<file path="src/rtl/rect_fill_if.sv">
// Command bus from the game FSM plus the pixel plot bus toward the VGA adapter.
// The engine connects through the slave modport and its driver through the master modport.
interface rect_fill_if #(
  parameter int unsigned X_W     = 9,
  parameter int unsigned Y_W     = 8,
  parameter int unsigned COLOR_W = 3,
  parameter int unsigned DIM_W   = 6
);
  logic               start;
  logic               mode;
  logic [X_W-1:0]     x0;
  logic [Y_W-1:0]     y0;
  logic [DIM_W-1:0]   rect_w;
  logic [DIM_W-1:0]   rect_h;
  logic [COLOR_W-1:0] color;
  logic               abort;
  logic               busy;
  logic               done;
  logic [X_W-1:0]     vga_x;
  logic [Y_W-1:0]     vga_y;
  logic [COLOR_W-1:0] vga_colour;
  logic               vga_plot;

  modport master (
    output start, mode, x0, y0, rect_w, rect_h, color, abort,
    input  busy, done, vga_x, vga_y, vga_colour, vga_plot
  );

  modport slave (
    input  start, mode, x0, y0, rect_w, rect_h, color, abort,
    output busy, done, vga_x, vga_y, vga_colour, vga_plot
  );
endinterface

</file>
<file path="src/rtl/rect_fill_drawer.sv">
// Rectangle-fill / screen-clear engine: one pixel slot per clock, clipped to the screen,
// with abort and a start/busy/done handshake.
module rect_fill_drawer #(
  parameter int unsigned X_W      = 9,
  parameter int unsigned Y_W      = 8,
  parameter int unsigned COLOR_W  = 3,
  parameter int unsigned DIM_W    = 6,
  parameter int unsigned SCREEN_W = 320,
  parameter int unsigned SCREEN_H = 240
) (
  input logic        clock,
  input logic        reset,
  rect_fill_if.slave bus
);
  localparam int unsigned CX_W = (X_W > DIM_W) ? X_W : DIM_W;
  localparam int unsigned CY_W = (Y_W > DIM_W) ? Y_W : DIM_W;
  localparam int unsigned SX_W = X_W + 1;
  localparam int unsigned SY_W = Y_W + 1;

  typedef enum logic [1:0] {S_IDLE, S_DRAW, S_DONE} state_t;

  state_t             r_state, w_state;
  logic [X_W-1:0]     r_x0, w_x0;
  logic [Y_W-1:0]     r_y0, w_y0;
  logic [CX_W-1:0]    r_w, w_w, r_cx, w_cx;
  logic [CY_W-1:0]    r_h, w_h, r_cy, w_cy;
  logic [COLOR_W-1:0] r_color, w_color;
  logic               r_busy, w_busy;
  logic               r_done, w_done;
  logic               r_plot, w_plot;
  logic [X_W-1:0]     r_vga_x, w_vga_x;
  logic [Y_W-1:0]     r_vga_y, w_vga_y;
  logic [COLOR_W-1:0] r_vga_colour, w_vga_colour;
  logic               w_emit;
  logic [SX_W-1:0]    w_sx;
  logic [SY_W-1:0]    w_sy;

  // State, latched command, counters and registered outputs
  always_ff @(posedge clock) begin
    if (reset) begin
      r_state      <= S_IDLE;
      r_x0         <= '0;
      r_y0         <= '0;
      r_w          <= '0;
      r_h          <= '0;
      r_cx         <= '0;
      r_cy         <= '0;
      r_color      <= '0;
      r_busy       <= 1'b0;
      r_done       <= 1'b0;
      r_plot       <= 1'b0;
      r_vga_x      <= '0;
      r_vga_y      <= '0;
      r_vga_colour <= '0;
    end else begin
      r_state      <= w_state;
      r_x0         <= w_x0;
      r_y0         <= w_y0;
      r_w          <= w_w;
      r_h          <= w_h;
      r_cx         <= w_cx;
      r_cy         <= w_cy;
      r_color      <= w_color;
      r_busy       <= w_busy;
      r_done       <= w_done;
      r_plot       <= w_plot;
      r_vga_x      <= w_vga_x;
      r_vga_y      <= w_vga_y;
      r_vga_colour <= w_vga_colour;
    end
  end

  // Next state; the pixel emitted next cycle is computed from the next-cycle counters
  always_comb begin
    w_state = r_state;
    w_x0    = r_x0;
    w_y0    = r_y0;
    w_w     = r_w;
    w_h     = r_h;
    w_cx    = r_cx;
    w_cy    = r_cy;
    w_color = r_color;
    w_busy  = 1'b0;
    w_done  = 1'b0;
    w_emit  = 1'b0;

    unique case (r_state)
      S_IDLE: begin
        if (bus.start) begin
          w_x0    = bus.mode ? '0 : bus.x0;
          w_y0    = bus.mode ? '0 : bus.y0;
          w_w     = bus.mode ? CX_W'(SCREEN_W) : CX_W'(bus.rect_w);
          w_h     = bus.mode ? CY_W'(SCREEN_H) : CY_W'(bus.rect_h);
          w_color = bus.color;
          w_cx    = '0;
          w_cy    = '0;
          if (w_w == '0 || w_h == '0) begin
            w_state = S_DONE;
            w_done  = 1'b1;
          end else begin
            w_state = S_DRAW;
            w_busy  = 1'b1;
            w_emit  = 1'b1;
          end
        end
      end
      S_DRAW: begin
        if (bus.abort || (r_cx == r_w - CX_W'(1) && r_cy == r_h - CY_W'(1))) begin
          w_state = S_DONE;
          w_done  = 1'b1;
        end else begin
          w_busy = 1'b1;
          w_emit = 1'b1;
          if (r_cx == r_w - CX_W'(1)) begin
            w_cx = '0;
            w_cy = r_cy + CY_W'(1);
          end else begin
            w_cx = r_cx + CX_W'(1);
          end
        end
      end
      S_DONE:  w_state = S_IDLE;
      default: w_state = S_IDLE;
    endcase

    // Widened sums so off-screen pixels are detected instead of wrapping
    w_sx         = SX_W'(w_x0) + SX_W'(w_cx);
    w_sy         = SY_W'(w_y0) + SY_W'(w_cy);
    w_plot       = w_emit && (w_sx < SX_W'(SCREEN_W)) && (w_sy < SY_W'(SCREEN_H));
    w_vga_x      = w_emit ? w_sx[X_W-1:0] : '0;
    w_vga_y      = w_emit ? w_sy[Y_W-1:0] : '0;
    w_vga_colour = w_emit ? w_color : '0;
  end

  assign bus.busy       = r_busy;
  assign bus.done       = r_done;
  assign bus.vga_plot   = r_plot;
  assign bus.vga_x      = r_vga_x;
  assign bus.vga_y      = r_vga_y;
  assign bus.vga_colour = r_vga_colour;
endmodule

</file>
<file path="src/flat_wrapper.sv">
// flat-port wrapper written by rule: the top's interface ports become plain ports
module rect_fill_drawer_flat 
#(
  parameter int unsigned X_W      = 9,
  parameter int unsigned Y_W      = 8,
  parameter int unsigned COLOR_W  = 3,
  parameter int unsigned DIM_W    = 6,
  parameter int unsigned SCREEN_W = 320,
  parameter int unsigned SCREEN_H = 240
)
  (clock, reset, bus_start, bus_mode, bus_x0, bus_y0, bus_rect_w, bus_rect_h, bus_color, bus_abort, bus_busy, bus_done, bus_vga_x, bus_vga_y, bus_vga_colour, bus_vga_plot);
  rect_fill_if #(.X_W(X_W), .Y_W(Y_W), .COLOR_W(COLOR_W), .DIM_W(DIM_W)) bus_i ();
  input logic clock;
  input logic reset;
  input wire logic [$bits(bus_i.start)-1:0] bus_start;
  input wire logic [$bits(bus_i.mode)-1:0] bus_mode;
  input wire logic [$bits(bus_i.x0)-1:0] bus_x0;
  input wire logic [$bits(bus_i.y0)-1:0] bus_y0;
  input wire logic [$bits(bus_i.rect_w)-1:0] bus_rect_w;
  input wire logic [$bits(bus_i.rect_h)-1:0] bus_rect_h;
  input wire logic [$bits(bus_i.color)-1:0] bus_color;
  input wire logic [$bits(bus_i.abort)-1:0] bus_abort;
  output wire logic [$bits(bus_i.busy)-1:0] bus_busy;
  output wire logic [$bits(bus_i.done)-1:0] bus_done;
  output wire logic [$bits(bus_i.vga_x)-1:0] bus_vga_x;
  output wire logic [$bits(bus_i.vga_y)-1:0] bus_vga_y;
  output wire logic [$bits(bus_i.vga_colour)-1:0] bus_vga_colour;
  output wire logic [$bits(bus_i.vga_plot)-1:0] bus_vga_plot;
  assign bus_i.start = bus_start;
  assign bus_i.mode = bus_mode;
  assign bus_i.x0 = bus_x0;
  assign bus_i.y0 = bus_y0;
  assign bus_i.rect_w = bus_rect_w;
  assign bus_i.rect_h = bus_rect_h;
  assign bus_i.color = bus_color;
  assign bus_i.abort = bus_abort;
  assign bus_busy = bus_i.busy;
  assign bus_done = bus_i.done;
  assign bus_vga_x = bus_i.vga_x;
  assign bus_vga_y = bus_i.vga_y;
  assign bus_vga_colour = bus_i.vga_colour;
  assign bus_vga_plot = bus_i.vga_plot;
  rect_fill_drawer #(.X_W(X_W), .Y_W(Y_W), .COLOR_W(COLOR_W), .DIM_W(DIM_W), .SCREEN_W(SCREEN_W), .SCREEN_H(SCREEN_H)) u_core (.clock(clock), .reset(reset), .bus(bus_i));
endmodule
</file>
<file path="config.mk">
export PLATFORM = ihp-sg13g2
export DESIGN_NAME = rect_fill_drawer_flat
export DESIGN_NICKNAME = d
export VERILOG_FILES = /design/src/rtl/rect_fill_if.sv /design/src/rtl/rect_fill_drawer.sv /design/src/flat_wrapper.sv
export SDC_FILE = /design/constraint.sdc
export NUM_CORES = 1
export LEC_CHECK = 0
export ABC_AREA = 1
export BUFFER_PORTS_ARGS = -buffer_cell sg13g2_buf_2
export CORE_MARGIN = 25
export CORE_UTILIZATION = 30
export CTS_BUF_LIST = sg13g2_buf_16
export DETAILED_ROUTE_END_ITERATION = 8
export PLACE_DENSITY_LB_ADDON = 0.08
export SLEW_MARGIN = 30
export SYNTH_ARGS = -nofsm -noshare
export SYNTH_HDL_FRONTEND = slang
export SYNTH_SLANG_ARGS = --single-unit
</file>
<file path="constraint.sdc">
create_clock -name clock -period 2.1 [get_ports clock]
set_input_delay 0.315 -clock clock [delete_from_list [all_inputs] [get_ports clock]]
set_output_delay 0.315 -clock clock [all_outputs]
set_load 0.03 [all_outputs]
</file>
==> flow_metrics.tcl, run 1 <==
set metrics [dict create \
    status "finished with violations" \
    violations "max-fanout violations, negative setup slack" \
    synth_area_mm2 0.007771 \
    crit_path_end_kind "register" \
    die_w_um 210.9 \
    wl_metal3_um 6820 \
    wl_per_cell_um 20.32 \
    first_global_vias 4379 \
    grt_pass1_wl_um 28060 \
    cp-startpoint "u_core.r_w[0]" \
    route.metal4.wl_um 371 \
    worst_pin_slew_ns 0.2045 \
    fin_crit_sh_pct 116.8 \
    hold_path_class "primary input to register" \
    netlist_instances 537 \
    drc_errors 0 \
    r2r_cells 29 \
    yosysUniqueCellTypes 31 \
    antenna_found_initial 0 \
    r2r_start "u_core.r_w[0]" \
    drv_fanout 1 \
    critPathMaxFanout 5 \
    ir_drop_mv 8.047 \
    max_slew_margin_pct 91.84 \
    dp_hpwl_um 13740 \
    firstDrtPassIters 4 \
    period_minus_slack_ns 2.452 \
    routed_via_density 4.773 \
    skew_ns 0.01884 \
    hold_viol_final 0 \
    portBuffers 59 \
    taps 0 \
    wl_metal2_um 10440 \
    syn_area_per_cell_um2 14.47 \
    critPathLaunchType "register" \
    post-place-ws_ns -0.3718 \
    power_density_mw_per_mm2 372.2 \
    clkTransAtPathRegs_ns 0.03 \
    die_h_um 210.9 \
    cts_num_sinks 75 \
    finalWorstSetupSlack_ns -0.3524 \
    rsz0062_at_grt "true" \
    fin_area_mm2 0.01109 \
    routed_wl_um 17640 \
    crit_top_cell "nand2_2" \
    synth_warnings 1 \
    final_max_slew_viol_count 0 \
    nets 893 \
    cts_buffers 17 \
    final_util_pct 43.58 \
    slowest_stage "dfrbpq_2" \
    crit_type "register to register" \
    cts_buffer_depth 2 \
    drive_gt1_share_pct 22.47 \
    grt_start_max_net_pins 17 \
    ios 60 \
    core_region_area_mm2 0.02545 \
    placed_area_mm2 0.009774 \
    ctsHoldBuffers 0 \
    num_rows 42 \
    placed_cells 790 \
    dieArea_mm2 0.04450 \
    holdPathStages 2 \
    overflow 0 \
    finalNonFillerCells 868 \
    fmax_mhz 407.8 \
    root_buffer "buf_16" \
    grt_use_total_pct 5.519 \
    drv_cap 0 \
    ys_seq_area_share_pct 47.29 \
    required_ns 2.21 \
    cp_slowest_stage_delay_ns 0.20 \
    ant_nets 0 \
    drt_iter0_drc 196 \
    min_from "reset" \
    setup_violations 11 \
    n_fill_cell 1658 \
    n_antenna_cell 0 \
    timing.hold.ws_ns 0.2923 \
    area_delta_synth_final_pct 42.75 \
    insertion_delay_ns 0.23 \
    ys_ff_latch 75 \
    cts_max_level 4 \
    cts_tree "built" \
    gp_congestion 0.4868 \
    start_util_pct 30.53 \
    vias 4143 \
    arrival_ns 2.56 \
    leakagePower_nw 944.9 \
]
stage by stage:
step | power [W] | setup TNS (ns)
after floorplan | 0.002265 | -0.1829
after global placement | 0.002416 | -1.695
after detailed placement | 0.002421 | -2.009
after CTS | 0.004159 | -3.151
after global routing | 0.004282 | -5.883
final | 0.004128 | -2.729
synthesized netlist by cell type:
master    number  area (µm²)
a221oi_1       2       29.03
a22oi_1       27       292.9
buf_2          3       27.22
nand2_1       90       653.2
buf_8          1       23.59
and3_1         1       12.70
tiehi          1       7.258
nor4_2         1       21.77
dfrbpq_1      75        3674
a21oi_2        5       72.58
xnor2_1       19       275.8
nor2_1        70       508.0
nand2b_2       1       14.52
a21oi_1       21       190.5
o21ai_1       22       199.6
nor2b_1        9       81.65
inv_1         44       239.5
nand4_1        4       43.55
nand3_1       34       308.4
buf_1         13       94.35
xor2_1         5       72.58
nor2_2        15       163.3
or2_1          1       9.072
nor3_2         2       32.66
nand2b_1      15       136.1
nor4_1         3       32.66
nand2_2       35       381.0
nor2b_2        4       50.80
nor3_1         7       63.50
inv_2          3       21.77
and2_1         4       36.29
timing repair:
action / 4_1_cts / 5_1_grt
endpoints found under the setup margin: 9 / 21
hold endpoints to repair: 0 / 0
resized for setup: 13 / 26
pin swaps: 19 / 27
setup buffers: 65 / 16
cells in the final DEF (no fill, tap or decap), drive strengths merged:
master,n
a21oi,26
a221oi,2
a22oi,27
and2,4
and3,1
buf,260
dfrbpq,75
inv,61
nand2,125
nand2b,16
nand3,34
nand4,4
nor2,85
nor2b,13
nor3,9
nor4,4
o21ai,22
or2,1
tiehi,75
xnor2,19
xor2,5
area by class of cell:
| cell class | instances | area [µm²] | area share [%] |
|---|---|---|---|
| multi-input cells | 397 | 3770 | 33.99 |
| tie cells | 75 | 544.3 | 4.907 |
| clock inverters | 14 | 76.20 | 0.6870 |
| clock buffers | 17 | 771.1 | 6.951 |
| repair buffers | 243 | 1987 | 17.91 |
| inverters | 47 | 263.1 | 2.372 |
| flip-flops and latches | 75 | 3681 | 33.19 |
flip-flops by register name, summed over array words and instances, names as in the netlist, 2 cells and up:
| register | count |
|---|---|
| u_core.bus.vga_x | 9 |
| u_core.r_y0 | 8 |
| u_core.bus.vga_y | 8 |
| u_core.r_color | 3 |
| u_core.r_cx | 9 |
| u_core.r_cy | 8 |
| u_core.r_x0 | 9 |
| u_core.r_h | 7 |
| u_core.r_state | 2 |
| u_core.r_w | 6 |
| u_core.bus.vga_colour | 3 |
path summary, 6_finish.rpt:
path / slack (ns) / to
worst max-delay path: -0.35 / u_core.bus.vga_plot
worst min-delay path: 0.29 / u_core.r_cy[7]
worst max register to register: -0.35 / u_core.bus.vga_plot
worst min register to register: 0.34 / u_core.r_cy[5]
where the power goes:
part,internal (W),switching [W]
Sequential,0.00201,0.0000147
Clock,0.00119,0.000515
Combinational,0.000166,0.000239
logic make-up after synthesis:
group / count (synthesis) / share of synthesized area [%]
flip-flops: 75 / 47.29
buffers and inverters: 64 / 5.231
AND/OR/NAND/NOR: 296 / 32.81
AO/OA/AOI/OAI: 77 / 10.10
other: 1 / 0.09340
XOR/XNOR: 24 / 4.483
layer usage:
layer | track usage [%] | part of all wire, % | vias up
Metal1 | - | - | 2389
Metal2 | 14.50 | 59 | 1717
Metal3 | 8.090 | 39 | 37
Metal4 | 0.2057 | 2.1 | 0
Metal5 | 0 | 0 | -
worst max-delay path, delay by kind of cell, from the launching register on:
family	cells	cell delay, ns
flops	1	0.20
buf+inv	2	0.23
simple gates	25	1.76
compound gates	2	0.15
Power figures use the tool's default switching activity.
==> run 2, diff against run 1 <==
- PLACE_DENSITY_LB_ADDON: 0.08 -> default
==> flow_metrics.tcl, run 2 (synthesis results as in run 1) <==
set metrics [dict create \
    cp_top_family "simple AND/OR/NAND/NOR gates" \
    final_cell_mix "buf_1, buf_2, tiehi, nand2_1, dfrbpq_1" \
    hold_path_class "primary input to register" \
    pwr-share-comb_pct 9.7 \
    cts_max_level 4 \
    gp_congestion 0.4993 \
    grt_use_total_pct 5.383 \
    setup_violations 12 \
    min_from "bus_rect_w[4]" \
    dieArea_mm2 0.04450 \
    cts_num_sinks 75 \
    rsz0062_at_grt "true" \
    hold_viol_final 0 \
    finalNonFillerCells 877 \
    slowest_stage "dfrbpq_2" \
    p_switching_w 0.0007540 \
    critPathLaunchType "register" \
    drv_cap 0 \
    multi_input_comb_area_mm2 0.003808 \
    cts_buffers 17 \
    first_global_vias 4417 \
    required_ns 2.20 \
    pwr-share-seq_pct 49.2 \
    routed_wl_um 17110 \
    ant_nets 0 \
    clkTransAtPathRegs_ns 0.02 \
    power_density_mw_per_mm2 366.9 \
    crit_path_end_kind "register" \
    antenna_found_initial 0 \
    die_w_um 210.9 \
    final_util_pct 44.03 \
    period_minus_slack_ns 2.453 \
    critPathMaxFanout 4 \
    insertion_delay_ns 0.21 \
    n_antenna_cell 0 \
    arrival_ns 2.55 \
    drt_iter0_drc 201 \
    cts_tree "built" \
    ctsHoldBuffers 0 \
    leakagePower_nw 949.4 \
    seqCellArea_mm2 0.003681 \
    taps 0 \
    crit_top_cell "nand2_2" \
    portBuffers 59 \
    crit_type "register to register" \
    r2r_start "u_core.r_w[0]" \
    area_delta_synth_final_pct 44.20 \
    vias 4286 \
    final_common_cell "buf_1" \
    core_region_area_mm2 0.02545 \
    status "finished with violations" \
    finalWorstSetupSlack_ns -0.3535 \
    die_h_um 210.9 \
    grt_start_max_net_pins 17 \
    critPathBufInv 3 \
    fin_area_mm2 0.01121 \
    final_max_slew_viol_count 0 \
    dp_hpwl_um 13320 \
    routed_via_density 4.887 \
    overflow 0 \
    n_fill_cell 1592 \
    placed_area_mm2 0.009820 \
    num_rows 42 \
    worst_pin_slew_ns 0.2265 \
    swShare_pct 18.34 \
    cp-startpoint "u_core.r_w[0]" \
    violations "max-fanout violations, negative setup slack" \
    power.share.clock_pct 41.1 \
    start_util_pct 30.53 \
    drive_gt1_share_pct 23.60 \
    ios 60 \
    skew_ns 0.004329 \
    max_slew_margin_pct 90.97 \
    wl_per_cell_um 19.51 \
    cts_buffer_depth 2 \
    fmax_mhz 407.6 \
    placed_cells 801 \
    internal_power_w 0.003357 \
    post-place-ws_ns -0.3765 \
    firstDrtPassIters 4 \
    ir_drop_mv 9.726 \
    fin_crit_sh_pct 116.8 \
    root_buffer "buf_16" \
    grt_pass1_wl_um 27500 \
    setup_tns_ns -2.641 \
    drv_fanout 1 \
    cp_slowest_stage_delay_ns 0.20 \
    drc_errors 0 \
    nets 902 \
]
-- run 2: cell count changes in the layout (fill, tap and decap cells not counted), moves of 2 or more --
cell | before | now
nand2_2 | 49 | 53
buf_1 | 159 | 164
buf_4 | 5 | 3
nand2_1 | 76 | 72
buf_2 | 76 | 81
-- run 2: stage by stage --
step / hold slack [ns] / power, W
after floorplan: 0.2962 / 0.002265
after global placement: 0.3269 / 0.002408
after detailed placement: 0.3350 / 0.002411
after CTS: 0.2747 / 0.004138
after global routing: 0.2871 / 0.004261
final: 0.2997 / 0.004112
-- run 2: worst register-to-register path: cells and delay by family (launching register included) --
family	cells	stage delay [ns]
and+or+nand+nor	23	1.64
buffers and inverters	3	0.28
AOI/OAI and AO/OA	3	0.23
DFF	1	0.20
-- run 2: power groups by stage --
stage	registers [W]	clock network (W)	logic, W
2_1_floorplan	0.00205	0	0.000213
3_3_place_gp	0.00203	0	0.000374
3_5_place_dp	0.00204	0	0.000375
4_1_cts	0.00202	0.00173	0.000388
5_1_grt	0.00202	0.00179	0.000450
6_report	0.00202	0.00169	0.000399
-- run 2: worst paths after layout --
check | endpoint | slack [ns] | depth (start not counted)
max | u_core.bus.vga_plot | -0.35 | 29
min | u_core.r_w[4] | 0.30 | 3
max reg2reg | u_core.bus.vga_plot | -0.35 | 29
min reg2reg | u_core.r_cx[2] | 0.35 | 2
-- run 2: timing repair --
action / CTS / global route
endpoints found under the hold margin: 0 / 0
gates resized for setup: 12 / 43
endpoints found under the setup margin: 10 / 19
pin swaps: 26 / 31
setup buffers: 67 / 21
-- run 2: metal layers --
layer	global-route usage (%)	vias up	wire, µm
Metal5	0	-	0
Metal2	13.28	1809	8658
Metal1	-	2398	-
Metal4	0	0	717
Metal3	8.727	79	7730
-- run 2: layout make-up --
class                   instances  area share [%]
clock buffers                  17           6.881
clock inverters                14          0.6801
inverters                      47           2.332
multi-input cells             397           33.99
flip-flops and latches         75           32.85
tie cells                      75           4.858
repair buffers                252           18.41
